$ cat src/rtl/rv16_fetch_queue.sv
// In-order instruction fetch queue: issues memory requests, buffers returned words with their PCs,
// and feeds decode; redirects and flushes squash both queued and in-flight fetches.
module rv16_fetch_queue #(
  parameter int              XLEN            = 32,
  parameter int              ILEN            = 32,
  parameter int              DEPTH           = 4,
  parameter int              MAX_OUTSTANDING = 2,
  parameter logic [XLEN-1:0] RESET_PC        = '0
) (
  input  logic                     clk,
  input  logic                     rst_n,
  output logic                     o_imem_req,
  output logic [XLEN-1:0]          o_imem_addr,
  input  logic                     i_imem_gnt,
  input  logic                     i_imem_rvalid,
  input  logic [ILEN-1:0]          i_imem_rdata,
  input  logic                     i_redirect,
  input  logic [XLEN-1:0]          i_redirect_pc,
  input  logic                     i_flush,
  input  logic                     i_stall,
  output logic                     o_fetch_valid,
  output logic [ILEN-1:0]          o_fetch_data,
  output logic [XLEN-1:0]          o_fetch_pc,
  output logic [$clog2(DEPTH):0]   o_count,
  output logic                     o_full,
  output logic                     o_empty
);

  localparam int AW = $clog2(DEPTH);
  localparam int CW = AW + 1;
  localparam int SW = CW + 2;
  localparam logic [XLEN-1:0] STEP       = XLEN'(ILEN / 8);
  localparam logic [XLEN-1:0] ALIGN_MASK = ~(STEP - XLEN'(1));

  logic [ILEN-1:0] mem_data_r [DEPTH];
  logic [XLEN-1:0] mem_pc_r   [DEPTH];
  logic [AW-1:0]   rd_ptr_r, wr_ptr_r, rd_ptr_s, wr_ptr_s;
  logic [CW-1:0]   count_r, outstanding_r, discard_r;
  logic [CW-1:0]   count_s, outstanding_s, discard_s;
  logic [XLEN-1:0] fpc_r, wr_pc_r, raw_target_s, target_s;
  logic            fetch_valid_r;
  logic [ILEN-1:0] fetch_data_r, head_data_s;
  logic [XLEN-1:0] fetch_pc_r, head_pc_s;
  logic [SW-1:0]   inflight_s, occupancy_s;
  logic            kill_s, req_s, accept_s, drop_s, retire_s, push_s, pop_s;

  // Request gating, response routing and next-state counters
  always_comb begin
    kill_s        = i_redirect || i_flush;
    inflight_s    = SW'(outstanding_r) + SW'(discard_r);
    occupancy_s   = inflight_s + SW'(count_r);
    req_s         = rst_n && !kill_s && (occupancy_s < SW'(DEPTH))
                    && (inflight_s < SW'(MAX_OUTSTANDING));
    accept_s      = req_s && i_imem_gnt;
    // Squashed requests drain first; they are always the oldest in flight.
    drop_s        = i_imem_rvalid && (discard_r != CW'(0));
    retire_s      = i_imem_rvalid && (discard_r == CW'(0)) && (outstanding_r != CW'(0));
    push_s        = retire_s && !kill_s;
    pop_s         = fetch_valid_r && !i_stall && !kill_s;
    outstanding_s = outstanding_r + CW'(accept_s) - CW'(retire_s);
    discard_s     = discard_r - CW'(drop_s);
    count_s       = count_r + CW'(push_s) - CW'(pop_s);
    rd_ptr_s      = rd_ptr_r + AW'(pop_s);
    wr_ptr_s      = wr_ptr_r + AW'(push_s);
    if (push_s && (rd_ptr_s == wr_ptr_r)) begin
      head_data_s = i_imem_rdata;
      head_pc_s   = wr_pc_r;
    end else begin
      head_data_s = mem_data_r[rd_ptr_s];
      head_pc_s   = mem_pc_r[rd_ptr_s];
    end
    if (i_redirect) begin
      raw_target_s = i_redirect_pc;
    end else if (count_r != CW'(0)) begin
      raw_target_s = fetch_pc_r;
    end else begin
      raw_target_s = wr_pc_r;
    end
    target_s = raw_target_s & ALIGN_MASK;
  end

  // Queue storage
  always_ff @(posedge clk) begin
    if (rst_n && push_s) begin
      mem_data_r[wr_ptr_r] <= i_imem_rdata;
      mem_pc_r[wr_ptr_r]   <= wr_pc_r;
    end
  end

  // Control state and registered head
  always_ff @(posedge clk) begin
    if (!rst_n) begin
      rd_ptr_r      <= AW'(0);
      wr_ptr_r      <= AW'(0);
      count_r       <= CW'(0);
      outstanding_r <= CW'(0);
      discard_r     <= CW'(0);
      fpc_r         <= RESET_PC;
      wr_pc_r       <= RESET_PC;
      fetch_valid_r <= 1'b0;
      fetch_data_r  <= ILEN'(0);
      fetch_pc_r    <= XLEN'(0);
    end else if (kill_s) begin
      rd_ptr_r      <= AW'(0);
      wr_ptr_r      <= AW'(0);
      count_r       <= CW'(0);
      outstanding_r <= CW'(0);
      discard_r     <= discard_s + outstanding_s;
      fpc_r         <= target_s;
      wr_pc_r       <= target_s;
      fetch_valid_r <= 1'b0;
    end else begin
      rd_ptr_r      <= rd_ptr_s;
      wr_ptr_r      <= wr_ptr_s;
      count_r       <= count_s;
      outstanding_r <= outstanding_s;
      discard_r     <= discard_s;
      if (accept_s) fpc_r <= fpc_r + STEP;
      if (push_s) wr_pc_r <= wr_pc_r + STEP;
      fetch_valid_r <= (count_s != CW'(0));
      if (count_s != CW'(0)) begin
        fetch_data_r <= head_data_s;
        fetch_pc_r   <= head_pc_s;
      end
    end
  end

  assign o_imem_req    = req_s;
  assign o_imem_addr   = fpc_r;
  assign o_fetch_valid = fetch_valid_r;
  assign o_fetch_data  = fetch_data_r;
  assign o_fetch_pc    = fetch_pc_r;
  assign o_count       = count_r;
  assign o_full        = (count_r == CW'(DEPTH));
  assign o_empty       = (count_r == CW'(0));

endmodule
$ cat config.mk
export PLATFORM = asap7
export DESIGN_NAME = rv16_fetch_queue
export DESIGN_NICKNAME = d
export VERILOG_FILES = /design/src/rtl/rv16_fetch_queue.sv
export SDC_FILE = /design/constraint.sdc
export NUM_CORES = 1
export LEC_CHECK = 0
export BUFFER_PORTS_ARGS = -buffer_cell BUFx2_ASAP7_75t_R
export CAP_MARGIN = 20
export CORE_MARGIN = 1
export CORE_UTILIZATION = 55
export CORNER = TC
export DETAILED_ROUTE_END_ITERATION = 10
export PLACE_DENSITY = 0.76
export SYNTH_ARGS = -nofsm -noshare
export SYNTH_HDL_FRONTEND = slang
export SYNTH_SLANG_ARGS = --single-unit
$ cat constraint.sdc
# times in ps, capacitances in fF
create_clock -name clk -period 875 [get_ports clk]
set_clock_uncertainty 15 [all_clocks]
set_input_delay 87.5 -clock clk [delete_from_list [all_inputs] [get_ports clk]]
set_output_delay 87.5 -clock clk [all_outputs]
set_load 1 [all_outputs]
==> reports/metrics.yaml, run 1 <==
drt:
  route.antenna.remaining_nets: 0
  firstDrtPassIters: 4
  vias: 22583
  wl_mm: 7.07
  wl_m4_um: 831
  drc: 0
  drtIter0Drc: 481
  via_per_inst: 8.61
  m3WireLength_mm: 3.47
  route.layer.m2.wl_mm: 2.61
  routedWlPerCell_um: 2.69
floorplan:
  die_area_um2: 647
  coreArea_um2: 543
  fp-row-count: 86
  initial_core_util_pct: 55.7
  die_height_um: 25.4
  io_pins: 174
  die_w_um: 25.4
clocking:
  cts_num_sinks: 384
  cts_made_buffers: 23
  clockRootBuffer: "BUFx8"
  cts_max_path_buffers: 3
  h-tree-depth: 1
  clock_latency_ps: 96
  postCtsResizedCells: 0
  hold_buffers: 20
  path_clk_slew_ps: 16
  post_cts.repair.setup_buffers: 0
  cts_tree: "built"
power:
  p_comb_share_pct: 6.8
  p_int_uw: 795
  power_density_mw_per_mm2: 3260
  clkPwrFrac_pct: 40.5
  switchingPower_uw: 236
  power.total_uw: 1030
  swShare_pct: 22.9
  p_seq_share_pct: 52.7
  ir_worst_vdd_mv: 1.44
  leakagePower_uw: 0.328
finish:
  area_growth_pct: 4.81
  num-nets-final: 2508
  drive_above_1_share_pct: 27.9
  antennaDiodeCount: 0
  fin_area_um2: 317
  fillCellCount: 2747
global_route:
  grt_pass1_wl_mm: 10.8
  grt_max_degree: 125
  gr-total-overflow: 0
  grt_pass1_vias: 20624
  grt_usage_pct: 12.7
yosys:
  ys_seq_area_share_pct: 37.0
  synthCells: 2420
  ys.flop_type: "DFFHQNx1"
  syn_area_per_cell_um2: 0.125
  synth_cell_types: 36
  syn-cell-area_um2: 302
  synth_seq_cells: 384
  async_reset_ff_share_pct: 0
  ys_warn_count: 1
setup_path:
  reg2reg_to: "discard_r[2]"
  worstPathMaxFanout: 19
  crit_path_start_kind: "flip-flop"
  reg2reg_setup_slack_ps: 265
  worstRegToRegCells: 11
  crit_buf_inv: 0
  required_ps: 950
  crit_slowest_cell: "DFFHQNx1"
  crit_family: "simple AND/OR/NAND/NOR gates"
  cp.arrival_ps: 686
  cp-end-kind: "flip-flop"
  r2r-start: "o_count[1]"
  path_cells: "AO211x2, AND5x1, NAND2x1, XNOR2x2, NOR2x1, FAx1, FAx1, XNOR2x2, NAND2x1, XNOR2x2, AND2x2"
  path_class: "reg -> reg"
  cp_slowest_stage_delay_ps: 122
  cpMostUsedCell: "XNOR2x2"
placement:
  place_area_um2: 305
  post-dp-hpwl_mm: 4.28
  io_buffers: 167
  place_congestion: 0.589
timing:
  hold_viol: 0
  setup_viol: 0
  tightest_slew_ps: 228
  clock.fmax_mhz: 1640
  rsz0062_at_grt: "false"
  min_period_ps: 610
  drv_slew: 0
  maxSlewHeadroom_pct: 28.8
  tns_ps: 0
  fin_crit_sh_pct: 69.7
min_path:
  hp-start: "i_imem_rdata[26]"
  hold_class: "in -> reg"
  hold_end: "mem_data_r[3][26]"
  whs_path_depth: 2
job:
  drv_cap: 0
run_status:
  outcome: "complete, no violations"
[synth_stat cells, drive strengths merged (3+ instances only)]
master  instances  area share, %
AOI211          8           0.46
DFFHQN        384             37
NOR2          149            4.3
BUF           230            5.8
OA211          38            1.5
AND4           81            2.7
AND2          155            4.5
AO21          237            6.9
AOI221          6           0.41
OR4            82            2.8
OA21           95            3.2
NAND2         130            3.8
OAI21          19           0.73
AO32           76            2.9
XNOR2          16           0.85
INV           132            1.9
AOI21         112            4.3
AOI22          15           0.72
OR2           115            3.3
OR3           226            6.5
NAND3          64            3.4
NOR3            3           0.16
AND5            4           0.15
AND3           16           0.46
AO221           4           0.19
OR5            12           0.46
AO22            3           0.13
[worst max path at each step]
stage / start / endpoint / slack (ps) / depth (start not counted)
after global routing: o_count[1] / discard_r[2] / 253 / 11
final: o_count[1] / discard_r[2] / 265 / 11
after CTS: o_count[1] / discard_r[2] / 271 / 11
after detailed placement: i_redirect / discard_r[2] / 218 / 12
after global placement: i_redirect / discard_r[2] / 228 / 12
after floorplan: i_redirect / discard_r[2] / 352 / 12
[kinds of logic (layout without fill, tap and decap cells)]
group,Yosys count,in the layout,synth area share [%]
simple gates,1037,1037,32.6
compound gates,616,616,21.6
fa+ha+maj,3,3,0.178
other cells,1,4,0.0145
xor+xnor,17,17,0.902
flops,384,384,37.0
buf+inv,362,391,7.68
[sequential cells by signal, indices dropped and copies added, names as in the netlist]
signal,count
mem_data_r,128
mem_pc_r,120
o_fetch_data,32
o_fetch_pc,30
o_imem_addr,30
wr_pc_r,30
discard_r,3
o_count,3
outstanding_r,3
rd_ptr_r,2
wr_ptr_r,2
o_fetch_valid,1
[layout make-up]
cell class	instances	area [um2]	share of cell area [%]
multi-input combinational	1673	167	52.7
sequential	384	112	35.4
timing repair buffer	217	16.8	5.30
clock buffer	39	9.62	3.04
inverter	132	5.79	1.83
tap	172	5.02	1.58
clock inverter	3	0.350	0.110
tie	4	0.175	0.0552
[stage by stage]
stage / hold WS (ps) / util, % / cells / setup WS [ps]
after floorplan: 35.1 / - / 2423 / 352
after global placement: 36.1 / 56.2 / 2558 / 228
after detailed placement: 36.6 / 56.2 / 2559 / 218
after CTS: 0.00953 / 58.3 / 2621 / 271
after global routing: 0.0206 / 58.4 / 2624 / 253
final: 3.80 / 58.4 / 2624 / 265
[per-layer routing]
layer  part of all wire, %  global-route usage, %
M7                   0.071                 0.0865
M6                   0.071                 0.0967
M5                     2.0                   1.67
M4                      12                   3.02
M3                      49                   26.6
M2                      37                   30.3
[power by group through the flow]
stage / Sequential [uW] / Clock [uW] / Combinational [uW]
floorplan: 555 / 0 / 57.1
global placement: 561 / 0 / 66.2
detailed placement: 561 / 0 / 67.2
CTS: 544 / 421 / 69.0
global route: 543 / 435 / 72.7
finish: 544 / 418 / 69.7
[cell usage in the layout (no fill, tap or decap), types with 3 or more instances in the layout]
cell	netlist	routed
AND2x2	155	155
AND3x1	16	16
AND4x1	81	81
AND5x1	4	4
AO21x1	237	237
AO221x1	4	4
AO22x1	3	3
AO32x1	76	76
AOI211x1	8	8
AOI21x1	112	112
AOI221x1	6	6
AOI22x1	15	15
BUFx10	0	4
BUFx16f	0	20
BUFx2	218	194
BUFx3	1	17
BUFx4f	5	6
BUFx6f	6	10
BUFx8	0	3
DFFHQNx1	384	382
INVx1	132	131
NAND2x1	130	130
NAND3x1	64	64
NOR2x1	149	149
NOR3x1	3	3
OA211x2	38	38
OA21x2	95	95
OAI21x1	19	19
OR2x2	115	115
OR3x1	226	226
OR4x1	82	82
OR5x1	12	12
TIELOx1	1	4
XNOR2x2	16	16
No activity file was read; power rests on OpenSTA's default activity.
==> inputs of run 2 (changes only) <==
==> constraint.sdc (replaced) <==
# times in ps, capacitances in fF
create_clock -name clk -period 620 [get_ports clk]
set_clock_uncertainty 15 [all_clocks]
set_input_delay 62 -clock clk [delete_from_list [all_inputs] [get_ports clk]]
set_output_delay 62 -clock clk [all_outputs]
set_load 1 [all_outputs]
==> run 2 against run 1 <==
Effect of this change:
- global-route usage fell by 0.064 points
- register-to-register slack got worse by 180 ps
- non-clock buffer count is 70 higher
- utilization is 0.93 points higher
- die area unchanged
- combinational power increased by 51%
- clock-buffer cell count is 3 lower
- final cell count increased by 2.6%
- sequential share of layout area shrank 0.56 points
- critical path depth grew 1
- largest power group unchanged
==> reports/metrics.yaml, run 2 (synthesis results as in run 1) <==
placement:
  dp_cells: 2573  # was 2559
  post-dp-hpwl_mm: 4.29  # was 4.28 mm
  io_buffers: 167  # unchanged
  place_congestion: 0.592  # was 0.589
floorplan:
  die_w_um: 25.4  # unchanged
  die_area_um2: 647  # unchanged
  initial_core_util_pct: 55.7  # unchanged
  io_pins: 174  # unchanged
  coreArea_um2: 543  # unchanged
  fp-row-count: 86  # unchanged
  die_height_um: 25.4  # unchanged
finish:
  area_growth_pct: 6.48  # was 4.81%
  num-nets-final: 2577  # was 2508
  layout_commonest_cell: "DFFHQNx1"  # unchanged
  largest_register_ffs: 128  # unchanged
  drive_above_1_share_pct: 29.9  # was 27.9%
  antennaDiodeCount: 0  # unchanged
  instances_no_fill: 2691  # was 2624
  top_register: "mem_data_r"  # unchanged
  layout_common_cells: "382 x DFFHQNx1, 250 x BUFx2, 237 x AO21x1"  # was 382 x DFFHQNx1, 237 x AO21x1, 226 x OR3x1
timing:
  setup_viol: 0  # unchanged
  clock.fmax_mhz: 1870  # was 1640 MHz
  min_period_ps: 534  # was 610 ps
  hold_viol: 0  # unchanged
  tns_ps: 0  # unchanged
  tightest_slew_ps: 240  # was 228 ps
  drv_slew: 0  # unchanged
  maxSlewHeadroom_pct: 25.1  # was 28.8%
  rsz0062_at_grt: "false"  # unchanged
  fin_crit_sh_pct: 86.1  # was 69.7%
setup_path:
  cp_slowest_stage_delay_ps: 90  # was 122 ps
  crit_slowest_cell: "FAx1"  # was DFFHQNx1
  path_cells: "OA211x2, AND5x1, NAND2x1, BUFx3, XNOR2x2, NOR2x1, FAx1, FAx1, XNOR2x2, NAND2x1, XNOR2x2, AND2x2"  # was AO211x2, AND5x1, NAND2x1, XNOR2x2, NOR2x1, FAx1, FAx1, XNOR2x2, NAND2x1, XNOR2x2, AND2x2
  required_ps: 697  # was 950 ps
  crit_path_start_kind: "flip-flop"  # unchanged
  worstPathMaxFanout: 16  # was 19
  path_class: "reg -> reg"  # unchanged
  reg2reg_setup_slack_ps: 86  # was 265 ps
  cpMostUsedCell: "XNOR2x2"  # unchanged
  cp.arrival_ps: 610  # was 686 ps
  cp-end-kind: "flip-flop"  # unchanged
global_route:
  grt_pass1_wl_mm: 10.8  # about the same
  gr-total-overflow: 0  # unchanged
  grt_max_degree: 125  # unchanged
  grt_pass1_vias: 20621  # was 20624
  grt_usage_pct: 12.7  # about the same
clocking:
  cts_num_sinks: 384  # unchanged
  post_cts.repair.setup_buffers: 0  # unchanged
  clockRootBuffer: "BUFx8"  # unchanged
  path_clk_slew_ps: 17  # was 16 ps
  cts_made_buffers: 22  # was 23
  h-tree-depth: 1  # unchanged
  cts_max_path_buffers: 3  # unchanged
  clock_latency_ps: 96  # about the same
  cts_tree: "built"  # unchanged
power:
  p_int_uw: 1120  # was 795 uW
  leakagePower_uw: 0.334  # was 0.328 uW
  switchingPower_uw: 329  # was 236 uW
  ir_worst_vdd_mv: 2.39  # was 1.44 mV
  p_comb_share_pct: 7.2  # was 6.8%
  power_density_mw_per_mm2: 4490  # was 3260 mW/mm2
  swShare_pct: 22.7  # was 22.9%
  p_seq_share_pct: 53.0  # was 52.7%
  clkPwrFrac_pct: 39.8  # was 40.5%
drt:
  routedWlPerCell_um: 2.61  # was 2.69 um
  vias: 22968  # was 22583
  drc: 0  # unchanged
  via_per_inst: 8.54  # was 8.61
  wl_mm: 7.03  # was 7.07 mm
  drtIter0Drc: 596  # was 481
  m3WireLength_mm: 3.43  # was 3.47 mm
  wl_m4_um: 836  # was 831 um
  route.layer.m2.wl_mm: 2.64  # was 2.61 mm
  top_layer: "M5"  # was M7
  firstDrtPassIters: 4  # unchanged
  route.antenna.remaining_nets: 0  # unchanged
min_path:
  hold_class: "in -> reg"  # unchanged
job:
  drv_cap: 0  # unchanged
run_status:
  outcome: "complete, no violations"  # unchanged
run 2: cell types whose count changed in the layout (fill, tap and decap cells not counted), sizes merged:
cell,change
BUF,+67
run 2: cell type report:
class                   count  area (um2)
repair buffers            287        22.3
fillers                  2784         221
tie cells                   4       0.175
inverters                 132        5.79
flip-flops and latches    384         112
clock inverters             3       0.219
clock buffers              36        9.33
multi-input cells        1673         167
well taps                 172        5.02
run 2: per-stage QoR:
| step | area, um2 | setup slack, ps | power, uW | hold slack [ps] | utilization [%] |
|---|---|---|---|---|---|
| finish | 322 | 86.4 | 1450 | 5.36 | 59.3 |
| global route | 322 | 71.6 | 1470 | 2.31 | 59.3 |
| CTS | 322 | 89.0 | 1450 | 0.0552 | 59.3 |
| detailed placement | 307 | 75.9 | 887 | 36.7 | 56.5 |
| global placement | 306 | 81.9 | 885 | 36.1 | 56.4 |
| floorplan | 302 | 122 | 864 | 35.1 | - |
run 2: power groups by stage:
stage,Combinational [uW],Sequential (uW),Clock (uW)
after global placement,93.7,791,0
after CTS,104,768,578
after floorplan,80.4,783,0
final,105,767,575
after global routing,109,766,598
after detailed placement,95.2,792,0
run 2: critical path, delay by kind of cell, from the launching register on:
kind	cells	cell delay (ps)
AO/OA/AOI/OAI	1	41
adder cells (fa/ha/maj)	2	133
buffers and inverters	1	33
XOR/XNOR	3	122
AND/OR/NAND/NOR	5	106
flip-flops	1	80
run 2: path summary, 6_finish.rpt:
kind / start / to / cells past startpoint
setup / recovery: outstanding_r[0] / discard_r[2] / 12
hold / removal: i_redirect_pc[4] / o_imem_addr[4] / 4
setup reg to reg: outstanding_r[0] / discard_r[2] / 12
hold reg to reg: mem_pc_r[1][4] / mem_pc_r[1][4] / 1
run 2: repair_timing:
item / CTS / global route
hold buffers: 77 / 2
endpoints found under the hold margin: 157 / 2
gates resized for setup: 0 / 0
run 2: metal layers:
layer | up-vias | global-route usage (%)
M1 | 8609 | -
M2 | 12585 | 30.9
M3 | 1634 | 26.5
M4 | 140 | 2.20
M5 | 0 | 1.60
M6 | 0 | 0
M7 | - | 0
==> inputs of run 3 (changes only) <==
--- a/config.mk
+++ b/config.mk
@@ -5,6 +5,7 @@
 export SDC_FILE = /design/constraint.sdc
 export NUM_CORES = 1
 export LEC_CHECK = 0
+export ABC_AREA = 1
 export BUFFER_PORTS_ARGS = -buffer_cell BUFx2_ASAP7_75t_R
 export CAP_MARGIN = 20
 export CORE_MARGIN = 1
@@ -12,6 +13,7 @@
 export CORNER = TC
 export DETAILED_ROUTE_END_ITERATION = 10
 export PLACE_DENSITY = 0.76
+export SLEW_MARGIN = 0
 export SYNTH_ARGS = -nofsm -noshare
 export SYNTH_HDL_FRONTEND = slang
 export SYNTH_SLANG_ARGS = --single-unit
==> run 3 against run 2 <==
Effect of this change:
- the run now ends with slew limit unresolved
- via count down 3.9%
- routed wire length down 6.3%
- sequential power up 0.5%
- flip-flop and latch count stayed put
- fmax shrank 0.95%
- power increased by 3.1%
- critical endpoint is now mem_pc_r[1][6]
- largest cell class unchanged
==> reports/metrics.yaml, run 3 <==
setup_path:
  path_class: "reg -> reg"  # unchanged
  crit_path_start_kind: "flip-flop"  # unchanged
  crit_family: "simple AND/OR/NAND/NOR gates"  # was adder cells
  cp-end-kind: "flip-flop"  # unchanged
  path_cells: "NAND2x1, NOR2x1, NAND3x1, NOR2x1, AND2x2, NAND2x1, BUFx10, OA21x2"  # was OA211x2, AND5x1, NAND2x1, BUFx3, XNOR2x2, NOR2x1, FAx1, FAx1, XNOR2x2, NAND2x1, XNOR2x2, AND2x2
  cp.arrival_ps: 597  # was 610 ps
  worstPathMaxFanout: 124  # was 16
  required_ps: 679  # was 697 ps
  cp_slowest_stage_delay_ps: 67  # was 90 ps
  crit_buf_inv: 1  # unchanged
  crit_slowest_cell: "OA21x2"  # was FAx1
clocking:
  cts_made_buffers: 23  # was 22
  cts_tree: "built"  # unchanged
  clock_latency_ps: 93  # was 96 ps
  cts_num_sinks: 384  # unchanged
  cts_max_path_buffers: 3  # unchanged
  path_clk_slew_ps: 17  # about the same
  postCtsResizedCells: 0  # unchanged
  clockRootBuffer: "BUFx8"  # unchanged
  h-tree-depth: 1  # unchanged
drt:
  route.layer.m2.wl_mm: 2.49  # was 2.64 mm
  vias: 22065  # was 22968
  routedWlPerCell_um: 2.25  # was 2.61 um
  wl_mm: 6.58  # was 7.03 mm
  firstDrtPassIters: 4  # unchanged
  drtIter0Drc: 369  # was 596
  drc: 0  # unchanged
  route.antenna.remaining_nets: 0  # unchanged
  via_per_inst: 7.53  # was 8.54
  m3WireLength_mm: 3.31  # was 3.43 mm
  wl_m4_um: 595  # was 836 um
placement:
  place_congestion: 0.621  # was 0.592
  post-dp-hpwl_mm: 4.42  # was 4.29 mm
  dp_cells: 2819  # was 2573
  pre_cts_ws_ps: 75.1  # was 75.9 ps
  io_buffers: 167  # unchanged
timing:
  fin_crit_sh_pct: 86.9  # was 86.1%
  tns_ps: 0  # unchanged
  drv_slew: 69  # was 0
  setup_viol: 0  # unchanged
  tightest_slew_ps: 456  # was 240 ps
  maxSlewHeadroom_pct: -42.5  # was 25.1%
  clock.fmax_mhz: 1860  # was 1870 MHz
  worst_slack_ps: 81.3  # was 86.4 ps
  hold_viol: 0  # unchanged
  whs_ps: 7.88  # was 5.36 ps
  min_period_ps: 539  # was 534 ps
  rsz0062_at_grt: "false"  # unchanged
floorplan:
  die_area_um2: 668  # was 647 um2
  fp-row-count: 88  # was 86
  initial_core_util_pct: 55.2  # was 55.7%
  coreArea_um2: 566  # was 543 um2
  io_pins: 174  # unchanged
  die_height_um: 25.8  # was 25.4 um
  die_w_um: 25.8  # was 25.4 um
finish:
  area_growth_pct: 7.74  # was 6.48%
  layout_common_cells: "583 x NOR2x1, 384 x DFFHQNx1, 308 x NAND2x1"  # was 382 x DFFHQNx1, 250 x BUFx2, 237 x AO21x1
  top_register: "mem_data_r"  # unchanged
  drive_above_1_share_pct: 21.6  # was 29.9%
  largest_register_ffs: 128  # unchanged
  layout_commonest_cell: "NOR2x1"  # was DFFHQNx1
  instances_no_fill: 2930  # was 2691
  num-nets-final: 2813  # was 2577
  antennaDiodeCount: 0  # unchanged
job:
  drv_cap: 0  # unchanged
global_route:
  grt_max_degree: 125  # unchanged
  gr-total-overflow: 0  # unchanged
  grt_usage_pct: 11.6  # was 12.7%
  grt_pass1_wl_mm: 10.4  # was 10.8 mm
  grt_pass1_vias: 20707  # was 20621
min_path:
  hold_class: "in -> reg"  # unchanged
power:
  ir_worst_vdd_mv: 2.42  # was 2.39 mV
  leakagePower_uw: 0.333  # was 0.334 uW
  p_comb_share_pct: 10.0  # was 7.2%
  switchingPower_uw: 370  # was 329 uW
  p_int_uw: 1120  # about the same
  clkPwrFrac_pct: 38.3  # was 39.8%
  swShare_pct: 24.8  # was 22.7%
  p_seq_share_pct: 51.7  # was 53.0%
  power.total_uw: 1490  # was 1450 uW
  power_density_mw_per_mm2: 4430  # was 4490 mW/mm2
yosys:
  synth_seq_cells: 384  # unchanged
  synth_top_area_share_pct: 35.8  # was 37.0%
  syn_area_per_cell_um2: 0.120  # was 0.125 um2
  syn-cell-area_um2: 313  # was 302 um2
  synth_area_leaders: "DFFHQNx1 36%, NOR2x1 16%, OAI21x1 11%"  # was DFFHQNx1 37%, AO21x1 6.9%, OR3x1 6.5%
  ys_top_cells_by_count: "583 x NOR2x1, 384 x DFFHQNx1, 308 x NAND2x1"  # was 384 x DFFHQNx1, 237 x AO21x1, 226 x OR3x1
  ys_warn_count: 1  # unchanged
  synth_most_common_cell: "NOR2x1"  # was DFFHQNx1
  yosysTopAreaCell: "DFFHQNx1"  # unchanged
  ys_seq_area_share_pct: 35.8  # was 37.0%
  ys.flop_type: "DFFHQNx1"  # unchanged
  synth_cell_types: 33  # was 36
  synthCells: 2608  # was 2420
  async_reset_ff_share_pct: 0  # unchanged
run_status:
  outcome: "finished with violations"  # was complete, no violations
  violations: "slew limit"
run 3: layout make-up:
type	instances	area (um2)
Sequential cell	384	112
Clock buffer	32	8.66
Fill cell	2941	229
Inverter	206	9.13
Multi-Input combinational cell	1839	178
Tie cell	4	0.175
Tap cell	176	5.13
Clock inverter	7	1.15
Timing Repair Buffer	282	22.7
run 3: final timing paths:
check             slack (ps)        startpoint  cells after the start          endpoint
hold / removal             8     i_imem_rvalid                      5      discard_r[0]
hold reg to reg           53  o_fetch_data[25]                      3  o_fetch_data[25]
setup reg to reg          81      discard_r[0]                      8    mem_pc_r[1][6]
setup / recovery          81      discard_r[0]                      8    mem_pc_r[1][6]
run 3: tightest hold or removal path: cells and delay by family:
family / cells / cell delay, ps
and+or+nand+nor: 1 / 9
buffers and inverters: 2 / 21
AOI/OAI and AO/OA: 2 / 37
run 3: kinds of logic (layout without fill, tap and decap cells):
| family | count (synthesis) | count (layout) | share of synthesized area, % |
|---|---|---|---|
| buffers and inverters | 384 | 527 | 7.26 |
| XOR/XNOR | 14 | 14 | 0.718 |
| adder cells (fa/ha/maj) | 3 | 3 | 0.173 |
| other | 1 | 4 | 0.0140 |
| AO/OA/AOI/OAI | 825 | 825 | 27.7 |
| AND/OR/NAND/NOR | 997 | 997 | 28.3 |
| flip-flops | 384 | 384 | 35.8 |
run 3: layer usage:
metal  track usage, %  part of all wire (%)  up-vias
M7                  0                     0        -
M6                  0                     0        0
M5               2.04                   2.8        0
M4               2.21                   9.0      184
M3               25.0                    50     1186
M2               27.1                    38    12043
M1                  -                     -     8652
run 3: repair_timing:
action,4_1_cts,5_1_grt
hold buffers,71,1
endpoints found under the hold margin,165,1
setup buffers,0,0
run 3: power groups by stage:
| stage | logic [uW] | registers (uW) | clock network (uW) |
|---|---|---|---|
| floorplan | 115 | 791 | 0 |
| global placement | 140 | 795 | 0 |
| detailed placement | 141 | 795 | 0 |
| CTS | 149 | 771 | 575 |
| global route | 156 | 769 | 595 |
| finish | 149 | 771 | 571 |
run 3: metrics by stage:
stage / area [um2] / utilization (%)
final: 337 / 59.5
after global routing: 337 / 59.5
after CTS: 337 / 59.5
after detailed placement: 322 / 56.9
after global placement: 322 / 56.9
after floorplan: 313 / -
